[config.mk]
export PLATFORM = ihp-sg13g2
export DESIGN_NAME = dmem_arbiter
export DESIGN_NICKNAME = d
export VERILOG_FILES = /design/src/rtl/dmem_arb_pkg.sv /design/src/rtl/dmem_arb_stats.sv /design/src/rtl/dmem_arbiter.sv
export SDC_FILE = /design/constraint.sdc
export NUM_CORES = 1
export LEC_CHECK = 0
export BUFFER_PORTS_ARGS = -buffer_cell sg13g2_buf_2
export CORE_UTILIZATION = 31
export DETAILED_ROUTE_END_ITERATION = 16
export PLACE_DENSITY_LB_ADDON = 0.2
export SYNTH_ARGS = -nofsm -noshare
export SYNTH_HDL_FRONTEND = slang
export SYNTH_HIERARCHICAL = 1
export SYNTH_SLANG_ARGS = --single-unit
[constraint.sdc]
create_clock -name i_clk -period 1.4 [get_ports i_clk]
set_input_delay 0.14 -clock i_clk [delete_from_list [all_inputs] [get_ports i_clk]]
set_output_delay 0.14 -clock i_clk [all_outputs]
set_load 0.01 [all_outputs]
[src/rtl/dmem_arb_pkg.sv]
// Shared encodings for the data-memory arbiter: ownership states and port ids.
package dmem_arb_pkg;

  typedef enum logic [1:0] {
    ST_IDLE    = 2'd0,
    ST_OWN_CPU = 2'd1,
    ST_OWN_EXT = 2'd2
  } arb_state_t;

  localparam logic PORT_CPU = 1'b0;
  localparam logic PORT_EXT = 1'b1;

  function automatic logic owns_port(input arb_state_t st);
    return (st == ST_OWN_CPU) || (st == ST_OWN_EXT);
  endfunction

endpackage

[src/rtl/dmem_arb_stats.sv]
// Saturating grant/conflict counters for dmem_arbiter; present only when
// DMEM_ARB_STATS_EN is defined.
module dmem_arb_stats #(
  parameter int CNT_W = 16
) (
  input  logic             i_clk,
  input  logic             i_reset,
  input  logic             i_cpu_ack,
  input  logic             i_ext_ack,
  input  logic             i_conflict,
  output logic [CNT_W-1:0] o_cpu_grants,
  output logic [CNT_W-1:0] o_ext_grants,
  output logic [CNT_W-1:0] o_conflict
);

  logic [CNT_W-1:0] r_cpu_grants;
  logic [CNT_W-1:0] r_ext_grants;
  logic [CNT_W-1:0] r_conflict;

  always_ff @(posedge i_clk) begin
    if (!i_reset) begin
      r_cpu_grants <= '0;
      r_ext_grants <= '0;
      r_conflict   <= '0;
    end else begin
      if (i_cpu_ack && !(&r_cpu_grants)) r_cpu_grants <= r_cpu_grants + 1'b1;
      if (i_ext_ack && !(&r_ext_grants)) r_ext_grants <= r_ext_grants + 1'b1;
      if (i_conflict && !(&r_conflict))  r_conflict   <= r_conflict + 1'b1;
    end
  end

  assign o_cpu_grants = r_cpu_grants;
  assign o_ext_grants = r_ext_grants;
  assign o_conflict   = r_conflict;

endmodule

[src/rtl/dmem_arbiter.sv]
// Single-port data memory arbiter: CPU has fixed priority, ext gets a starvation
// guard and burst lock. Optional statistics under DMEM_ARB_STATS_EN.
//
// state      | meaning
// ST_IDLE    | nobody owns the memory, outputs parked at zero
// ST_OWN_CPU | CPU port drives the memory, acked while cpu_req held
// ST_OWN_EXT | ext port drives the memory, may be held with ext_lock
import dmem_arb_pkg::*;

module dmem_arbiter #(
  parameter int ADDR_W     = 32,
  parameter int DATA_W     = 32,
  parameter int STARVE_MAX = 4,
  parameter int CNT_W      = 16
) (
  input  logic              i_clk,
  input  logic              i_reset,
  input  logic              i_cpu_req,
  input  logic              i_cpu_we,
  input  logic [ADDR_W-1:0] i_cpu_addr,
  input  logic [DATA_W-1:0] i_cpu_wd,
  output logic [DATA_W-1:0] o_cpu_rd,
  output logic              o_cpu_ack,
  input  logic              i_ext_req,
  input  logic              i_ext_lock,
  input  logic              i_ext_we,
  input  logic [ADDR_W-1:0] i_ext_addr,
  input  logic [DATA_W-1:0] i_ext_wd,
  output logic [DATA_W-1:0] o_ext_rd,
  output logic              o_ext_ack,
  output logic              o_mem_we,
  output logic [ADDR_W-1:0] o_mem_addr,
  output logic [DATA_W-1:0] o_mem_wd,
  input  logic [DATA_W-1:0] i_mem_rd
`ifdef DMEM_ARB_STATS_EN
  ,
  output logic [CNT_W-1:0]  o_stat_cpu_grants,
  output logic [CNT_W-1:0]  o_stat_ext_grants,
  output logic [CNT_W-1:0]  o_stat_conflict
`endif
);

  localparam int WAIT_W = $clog2(STARVE_MAX + 1);
  localparam logic [WAIT_W-1:0] STARVE_LIM = WAIT_W'(STARVE_MAX);

  arb_state_t        r_state;
  arb_state_t        w_state_nxt;
  arb_state_t        w_pick;
  logic [WAIT_W-1:0] r_wait_cnt;
  logic              w_starved;
  logic              w_cpu_ack;
  logic              w_ext_ack;
  logic              w_sel_port;
  logic              w_owned;

  always_ff @(posedge i_clk) begin
    if (!i_reset) begin
      r_state    <= ST_IDLE;
      r_wait_cnt <= '0;
    end else begin
      r_state <= w_state_nxt;
      if (w_ext_ack)
        r_wait_cnt <= '0;
      else if (i_ext_req && (r_wait_cnt != STARVE_LIM))
        r_wait_cnt <= r_wait_cnt + 1'b1;
    end
  end

  assign w_starved = (r_wait_cnt == STARVE_LIM) && (r_state != ST_OWN_EXT);

  always_comb begin
    w_pick      = ST_IDLE;
    w_state_nxt = ST_IDLE;
    if (i_ext_req && (w_starved || !i_cpu_req))
      w_pick = ST_OWN_EXT;
    else if (i_cpu_req)
      w_pick = ST_OWN_CPU;
    // A locked burst holds ext ownership regardless of CPU priority.
    if ((r_state == ST_OWN_EXT) && i_ext_lock && i_ext_req)
      w_state_nxt = ST_OWN_EXT;
    else
      w_state_nxt = w_pick;
  end

  // Reset gates the acks so a write in flight when reset hits never commits.
  assign w_cpu_ack = i_reset && (r_state == ST_OWN_CPU) && i_cpu_req;
  assign w_ext_ack = i_reset && (r_state == ST_OWN_EXT) && i_ext_req;

  assign w_owned    = owns_port(r_state);
  assign w_sel_port = (r_state == ST_OWN_EXT) ? PORT_EXT : PORT_CPU;

  always_comb begin
    o_mem_we   = 1'b0;
    o_mem_addr = '0;
    o_mem_wd   = '0;
    if (w_owned) begin
      if (w_sel_port == PORT_EXT) begin
        o_mem_we   = i_ext_we & w_ext_ack;
        o_mem_addr = i_ext_addr;
        o_mem_wd   = i_ext_wd;
      end else begin
        o_mem_we   = i_cpu_we & w_cpu_ack;
        o_mem_addr = i_cpu_addr;
        o_mem_wd   = i_cpu_wd;
      end
    end
  end

  assign o_cpu_ack = w_cpu_ack;
  assign o_ext_ack = w_ext_ack;
  assign o_cpu_rd  = i_mem_rd;
  assign o_ext_rd  = i_mem_rd;

`ifdef DMEM_ARB_STATS_EN
  dmem_arb_stats #(
    .CNT_W (CNT_W)
  ) u_stats (
    .i_clk        (i_clk),
    .i_reset      (i_reset),
    .i_cpu_ack    (w_cpu_ack),
    .i_ext_ack    (w_ext_ack),
    .i_conflict   (i_cpu_req && i_ext_req),
    .o_cpu_grants (o_stat_cpu_grants),
    .o_ext_grants (o_stat_ext_grants),
    .o_conflict   (o_stat_conflict)
  );
`else
  logic w_unused_cnt_w;
  assign w_unused_cnt_w = ^CNT_W;
`endif

endmodule
==> impl_metrics.tcl, run 1 <==
set metrics [dict create \
    switching_share 0.297 \
    n_tap_cell 0 \
    cts_sinks 5 \
    wl_um 10300 \
    gp_congestion 0.513 \
    end_kind "primary output" \
    core_um2 7220 \
    hold_buffers 0 \
    area_growth_pct 58.3 \
    final_util 0.518 \
    min_period_ns 1.24 \
    dieHeight_um 122 \
    rows 22 \
    startpoint_type "register" \
    crit_chain "nor2b_2 -> buf_2 -> buf_1 -> a22oi_1 -> inv_1 -> buf_2" \
    grt_pass1_vias 1952 \
    nNetsFinal 568 \
    min_path_cells 2 \
    cts_tree "built" \
    vias 1971 \
    synth_top_cell_area_share 0.294 \
    fanout_violations 0 \
    grt_pass1_wl_um 13700 \
    ir_worst_vdd_mv 5.16 \
    wl_metal3_um 4990 \
    crit_slowest_cell "dfrbpq_1" \
    synth.avg_cell_area_um2 9.54 \
    pwr-share-seq 0.297 \
    port_buffers 201 \
    fin_crit_sh 0.888 \
    synth_ff_type "dfrbpq_1" \
    rsz0062_at_grt "no" \
    critPathKind "register to primary output" \
    drv_slew 0 \
    clock-root-buffer "buf_4" \
    wl_metal2_um 5190 \
    yosys_area_um2 2360 \
    grt_max_degree 9 \
    firstDrtPassIters 4 \
    synth-seq-cells 5 \
    post-dp-hpwl_um 9440 \
    reg2reg_depth 4 \
    cts_buffer_depth 2 \
    skew_ns 0.00280 \
    yosysWarnings 3 \
    yosys-top-cells-area "a22oi_1 29%, buf_1 20%, inv_1 16%" \
    crit_buf_inv 4 \
    drive_gt1_frac 0.535 \
    p_total_uw 693 \
    tightest_slew_ns 0.176 \
    dr.first_iter.drc_count 99 \
    ant_nets 0 \
    synthCells 248 \
    track_usage 0.0822 \
    via_per_inst 4.93 \
    p_int_uw 487 \
    htreeDepth 1 \
    io_pins 298 \
    dr_wl_metal4_um 123 \
    p_leak_uw 0.239 \
    floorplan.initialDensity 0.327 \
    cp_top_family "buffers and inverters" \
    crit_arrival_ns 1.10 \
    combPwrFrac 0.532 \
    synthesis.area_um2 2370 \
    ys_seq_area_frac 0.104 \
    clk_latency_ns 0.16 \
    path_depth 6 \
    outcome "finished, final reports clean" \
    finalSetupTns_ns 0 \
    path_max_fanout 8 \
    grt_remaining_overflow 0 \
    slew_headroom 0.930 \
    die_x_um 122 \
    numCtsBuffers 3 \
    switchingPower_uw 206 \
    powerDensity_nw_per_um2 185 \
    path_common_cell "buf_2" \
    slowest_delay_ns 0.20 \
    drv_cap 0 \
    cts.reportedPaths.clkPinSlew_ns 0.03 \
    hold_viol_final 0 \
    routedWlPerCell_um 25.8 \
    dieArea_um2 15000 \
    fmax_ghz 0.804 \
    synth_top_area_cell "a22oi_1" \
    antenna_cells 0 \
    synth_cell_types 22 \
    antenna_found_initial 0 \
    cp.required_ns 1.26 \
    drc_errors 0 \
    setup_viol 0 \
    clock_power_share 0.171 \
    hold_class "input pin to register" \
]
-- layout by cell type, fill, tap and decap left out --
cell type and n:
nand2b_1 4, o21ai_1 3, buf_4 4, nand3b_1 1
nand2_1 2, and2_1 3, nand3_1 3, nor2b_2 1
a22oi_1 64, nor2b_1 3, and3_1 2, buf_2 206
buf_1 14, and4_1 1, a21oi_1 3, dfrbpq_1 5
tiehi 5, buf_8 2, a21o_1 2, nor2_1 1
nor3_1 1, inv_1 69, nor4_2 1
-- flip-flops by register name, summed over array words and instances (netlist names) --
name        flops
r_state         2
r_wait_cnt      3
-- through the flow --
step           setup WS (ns)  cell area [µm²]  hold slack, ns  std cells
3_3_place_gp           0.320             3690           0.280        396
2_1_floorplan          0.614             2400           0.230        252
3_5_place_dp           0.268             3690           0.280        396
4_1_cts               0.0889             3740           0.152        400
5_1_grt              0.00673             3740           0.155        400
6_report               0.156             3740           0.155        400
-- power by group through the flow --
stage,Combinational (µW),Sequential [µW],Clock [µW]
after floorplan,215,206,0
after global placement,366,208,0
after detailed placement,367,208,0
after CTS,368,206,122
after global routing,401,207,131
final,368,206,118
-- cell families (layout without fill, tap and decap cells) --
logic type,count (synthesis),count (layout),share of synthesized area
AND/OR/NAND/NOR,23,23,0.0998
AO/OA/AOI/OAI,72,72,0.328
other,1,5,0.00307
buffers and inverters,147,295,0.466
flip-flops,5,5,0.104
-- layout make-up --
cell class	count	area, µm²
fill	475	3480
timing repair buffer	223	2030
multi-input combinational	95	1010
inverter	68	370
sequential	5	245
clock buffer	3	43.5
tie	5	36.3
clock inverter	1	5.44
-- synth_stat cells, types with 2 or more instances --
cell and count:
nand3_1 3, a22oi_1 64, and3_1 2, buf_8 9
and2_1 3, nand2_1 2, a21oi_1 3, nor2b_1 3
dfrbpq_1 5, buf_1 64, o21ai_1 3, buf_2 6
inv_1 68, nand2b_1 4, a21o_1 2
-- metal layers --
metal	share of wire	global-route usage	vias up
Metal5	0	0	-
Metal4	0.012	0.000960	0
Metal3	0.48	0.146	28
Metal2	0.50	0.186	895
Metal1	-	-	1048
-- final timing paths --
| kind | from | endpoint | slack [ns] |
|---|---|---|---|
| worst max-delay path | r_state[1] | o_mem_addr[31] | 0.16 |
| worst min-delay path | i_cpu_req | r_state[0] | 0.16 |
| worst max register to register | r_state[1] | r_state[0] | 0.57 |
| worst min register to register | r_wait_cnt[0] | r_wait_cnt[0] | 0.35 |
-- repair_timing --
| action | in CTS | in global routing |
|---|---|---|
| setup buffers | 0 | 0 |
| endpoints found under the setup margin | 0 | 3 |
| gates resized for setup | 0 | 2 |
(Power assumes the default switching activity.)
==> inputs of run 2 (changes only) <==
--- a/config.mk
+++ b/config.mk
@@ -6,6 +6,8 @@
 export NUM_CORES = 1
 export LEC_CHECK = 0
 export BUFFER_PORTS_ARGS = -buffer_cell sg13g2_buf_2
+export CAP_MARGIN = 10
+export CORE_MARGIN = 20
 export CORE_UTILIZATION = 31
 export DETAILED_ROUTE_END_ITERATION = 16
 export PLACE_DENSITY_LB_ADDON = 0.2
==> impl_metrics.tcl, run 2 (same netlist as run 1, synthesis figures left out) <==
set metrics [dict create \
    drc_errors 0 \
    wl_um 10600 \
    grt_pass1_wl_um 14400 \
    via_per_inst 4.87 \
    gp_congestion 0.577 \
    cp.required_ns 1.26 \
    path_max_fanout 8 \
    wl_metal2_um 5530 \
    core_um2 7220 \
    setup_viol 0 \
    cp_top_family "buffers and inverters" \
    nFillCells 481 \
    hold_class "input pin to register" \
    r2r_end "r_wait_cnt[1]" \
    ir_worst_vdd_mv 2.66 \
    routedWlPerCell_um 26.3 \
    drv_cap 0 \
    reg_top3 "r_wait_cnt x3, r_state x2" \
    crit_arrival_ns 1.12 \
    largest_reg_flops 3 \
    dr.first_iter.drc_count 107 \
    largest_register "r_wait_cnt" \
    p_leak_uw 0.237 \
    port_buffers 201 \
    hold_viol_final 0 \
    htreeDepth 1 \
    slew_headroom 0.935 \
    drive_gt1_frac 0.530 \
    rows 22 \
    final_common_cell "buf_2" \
    wl_metal3_um 4870 \
    fmax_ghz 0.795 \
    io_pins 298 \
    dieArea_um2 16200 \
    post-dp-hpwl_um 9630 \
    critPathKind "register to primary output" \
    fin_crit_sh 0.898 \
    crit_chain "nor2b_2 -> buf_1 -> buf_1 -> a22oi_1 -> inv_1 -> buf_2" \
    dieHeight_um 127 \
    skew_ns 0.00203 \
    track_usage 0.0813 \
    slowest_delay_ns 0.20 \
    drv_slew 0 \
    timing.rr.start "r_state[1]" \
    cts_buffer_depth 2 \
    reg2reg_depth 5 \
    tightest_slew_ns 0.163 \
    cts_sinks 5 \
    min_path_cells 2 \
    fanout_violations 0 \
    firstDrtPassIters 4 \
    floorplan.initialDensity 0.327 \
    vias 1959 \
    crit_slowest_cell "dfrbpq_1" \
    outcome "finished, final reports clean" \
    layout_common_cells "207 x buf_2, 69 x inv_1, 64 x a22oi_1" \
    crit_buf_inv 4 \
    min_period_ns 1.26 \
    grt_max_degree 9 \
    cts.reportedPaths.clkPinSlew_ns 0.03 \
    finalSetupTns_ns 0 \
    numCtsBuffers 3 \
    dr_wl_metal4_um 159 \
    n_tap_cell 0 \
    grt_remaining_overflow 0 \
    final_cell_count_no_fill 402 \
    end_kind "primary output" \
    rrSetupSlack_ns 0.50 \
    antenna_found_initial 0 \
    hp-start "i_cpu_req" \
    powerDensity_nw_per_um2 185 \
    startpoint_type "register" \
    hold_buffers 0 \
    ant_nets 0 \
    nNetsFinal 570 \
    die_x_um 127 \
    clk_latency_ns 0.16 \
    rsz0062_at_grt "no" \
    timing.hold.worst_endpoint "r_state[0]" \
    path_common_cell "buf_1" \
    clock-root-buffer "buf_4" \
    area_growth_pct 57.4 \
    antenna_cells 0 \
    placed_cells 394 \
    cts_tree "built" \
    grt_pass1_vias 1896 \
]
[run 2: changes by cell type in the layout (fill, tap and decap cells not counted)]
cell,previous run,this run
buf_1,14,18
buf_2,206,207
buf_4,4,3
buf_8,2,0
nor2b_1,3,2
nor2b_2,1,2
[run 2: cell type report]
type / instances / area, µm² / area share
Clock buffer: 3 / 43.5 / 0.0117
Clock inverter: 1 / 5.44 / 0.00146
Inverter: 68 / 370 / 0.0994
Multi-Input combinational cell: 95 / 1020 / 0.273
Sequential cell: 5 / 245 / 0.0658
Tie cell: 5 / 36.3 / 0.00974
Timing Repair Buffer: 225 / 2010 / 0.539
[run 2: worst register-to-register path, stage by stage (launching register included)]
cell      delay [ns]
dfrbpq_1        0.20
nor2b_2         0.19
buf_2           0.16
buf_1           0.10
o21ai_1         0.06
and3_1          0.09
[run 2: metrics by stage]
step	total power (µW)	instance area (µm²)	worst slack, ns	utilization	hold WS [ns]
6_report	688	3720	0.143	0.516	0.150
5_1_grt	733	3720	0.0148	0.516	0.148
4_1_cts	690	3680	0.0553	0.510	0.145
3_5_place_dp	567	3630	0.242	0.503	0.280
3_3_place_gp	567	3630	0.222	0.503	0.280
2_1_floorplan	421	2400	0.614	-	0.230
[run 2: worst max-delay path by stage]
stage,cells after the start,to,slack [ns],startpoint
finish,6,o_mem_wd[12],0.14,r_state[1]
global route,6,o_mem_addr[11],0.01,r_state[1]
CTS,6,o_mem_wd[16],0.06,r_state[0]
detailed placement,6,o_mem_wd[16],0.24,r_state[0]
global placement,6,o_mem_addr[14],0.22,r_state[0]
floorplan,5,o_mem_addr[0],0.61,r_state[0]
[run 2: power by group]
group	switching (µW)	internal, µW	total [µW]
logic	163	200	363
clock network	38.7	80.1	119
registers	4.86	201	206
[run 2: timing repair]
| item | in CTS | in global routing |
|---|---|---|
| endpoints found under the setup margin | 0 | 38 |
| gates resized for setup | 0 | 6 |
| setup buffers | 0 | 4 |
[run 2: layer usage]
layer / vias up / global-route usage / share of wire
Metal5: - / 0 / 0
Metal4: 0 / 0.000883 / 0.015
Metal3: 28 / 0.135 / 0.46
Metal2: 880 / 0.197 / 0.52
Metal1: 1051 / - / -
==> inputs of run 3 (changes only) <==
--- a/config.mk
+++ b/config.mk
@@ -11,6 +11,8 @@
 export CORE_UTILIZATION = 31
 export DETAILED_ROUTE_END_ITERATION = 16
 export PLACE_DENSITY_LB_ADDON = 0.2
+export RECOVER_POWER = 50
+export SETUP_SLACK_MARGIN = 0.3
 export SYNTH_ARGS = -nofsm -noshare
 export SYNTH_HDL_FRONTEND = slang
 export SYNTH_HIERARCHICAL = 1
==> impl_metrics.tcl, run 3 (same netlist as run 1, synthesis figures left out) <==
set metrics [dict create \
    dieHeight_um 127 \
    finalSetupTns_ns 0 \
    p_leak_uw 0.223 \
    skew_ns 0.00204 \
    vias 2000 \
    ir_worst_vdd_mv 2.76 \
    dieArea_um2 16200 \
    layout_common_cells "204 x buf_2, 69 x inv_1, 64 x a22oi_1" \
    n_tap_cell 0 \
    setup_viol 0 \
    grt_max_degree 9 \
    grt_remaining_overflow 0 \
    routedWlPerCell_um 26.8 \
    cp.required_ns 1.26 \
    gp_congestion 0.577 \
    slew_headroom 0.935 \
    tightest_slew_ns 0.163 \
    area_growth_pct 80.1 \
    rows 22 \
    hold_class "input pin to register" \
    startpoint_type "register" \
    slowest_delay_ns 0.19 \
    numCtsBuffers 3 \
    via_per_inst 4.83 \
    cts_buffer_depth 2 \
    post_dp_cell_area_um2 3630 \
    track_usage 0.0854 \
    rsz0062_at_grt "yes" \
    wl_um 11100 \
    hold_viol_final 0 \
    clock-root-buffer "buf_4" \
    io_pins 298 \
    final_cell_count_no_fill 414 \
    largest_register "r_wait_cnt" \
    fmax_ghz 0.864 \
    grt_pass1_vias 1949 \
    final_util 0.590 \
    hold_buffers 0 \
    drc_errors 0 \
    fanout_violations 0 \
    cts_sinks 5 \
    wl_metal3_um 4930 \
    antenna_cells 0 \
    rrSetupSlack_ns 0.36 \
    crit_start "r_state[0]" \
    dr_wl_metal4_um 168 \
    crit_slowest_cell "dfrbpq_2" \
    crit_arrival_ns 1.02 \
    cts.reportedPaths.clkPinSlew_ns 0.03 \
    timing.rr.start "r_state[0]" \
    nNetsFinal 582 \
    crit_chain "buf_1 -> nor2b_1 -> buf_2 -> buf_8 -> buf_8 -> a22oi_1 -> inv_1 -> buf_2" \
    ant_nets 0 \
    drv_cap 0 \
    drv_slew 0 \
    final_common_cell "buf_2" \
    htreeDepth 1 \
    crit_buf_inv 6 \
    firstDrtPassIters 4 \
    grt_pass1_wl_um 15200 \
    core_um2 7220 \
    end_kind "primary output" \
    cts_tree "built" \
    fin_crit_sh 0.826 \
    post-dp-hpwl_um 9630 \
    antenna_found_initial 0 \
    reg_top3 "r_wait_cnt x3, r_state x2" \
    critPathKind "register to primary output" \
    floorplan.initialDensity 0.327 \
    hp-start "i_cpu_req" \
    drive_gt1_frac 0.565 \
    outcome "finished, final reports clean" \
    cp_top_family "buffers and inverters" \
    dr.first_iter.drc_count 102 \
    port_buffers 201 \
    die_x_um 127 \
    placed_cells 394 \
    path_max_fanout 8 \
    wl_metal2_um 5990 \
    clk_latency_ns 0.16 \
    min_period_ns 1.16 \
    stdcell_area_um2 4260 \
    largest_reg_flops 3 \
    powerDensity_nw_per_um2 181 \
]
==> run 3: final timing paths <==
path / to / depth (start not counted)
setup / recovery: o_mem_addr[7] / 8
hold / removal: r_state[0] / 2
setup reg to reg: r_wait_cnt[1] / 8
hold reg to reg: r_wait_cnt[0] / 2
==> run 3: per-stage QoR <==
| step | setup WS [ns] | power (µW) | hold WS, ns |
|---|---|---|---|
| 2_1_floorplan | 0.614 | 421 | 0.230 |
| 3_3_place_gp | 0.222 | 567 | 0.280 |
| 3_5_place_dp | 0.242 | 567 | 0.280 |
| 4_1_cts | 0.279 | 751 | 0.144 |
| 5_1_grt | 0.142 | 813 | 0.148 |
| 6_report | 0.243 | 769 | 0.147 |
==> run 3: cell type report <==
class | count | area [µm²]
flip-flops and latches | 5 | 249
repair buffers | 237 | 2540
clock inverters | 1 | 5.44
inverters | 68 | 370
multi-input cells | 95 | 1010
tie cells | 5 | 36.3
fillers | 438 | 2960
clock buffers | 3 | 43.5
==> run 3: where the power goes <==
group	internal [µW]	switching [µW]	total [µW]
clock network	80.1	41.2	122
registers	202	4.60	207
logic	264	177	441
==> run 3: per-layer routing <==
| layer | vias up | GRT usage | share of wire |
|---|---|---|---|
| Metal1 | 1081 | - | - |
| Metal2 | 889 | 0.214 | 0.54 |
| Metal3 | 30 | 0.136 | 0.44 |
| Metal4 | 0 | 0.000883 | 0.015 |
| Metal5 | - | 0 | 0 |
==> run 3: timing repair <==
| item | in CTS | in global routing |
|---|---|---|
| hold endpoints to repair | 0 | 0 |
| setup endpoints to repair | 64 | 65 |
| setup buffers | 9 | 7 |
| gates resized for setup | 57 | 9 |
| pin swaps | 12 | 32 |
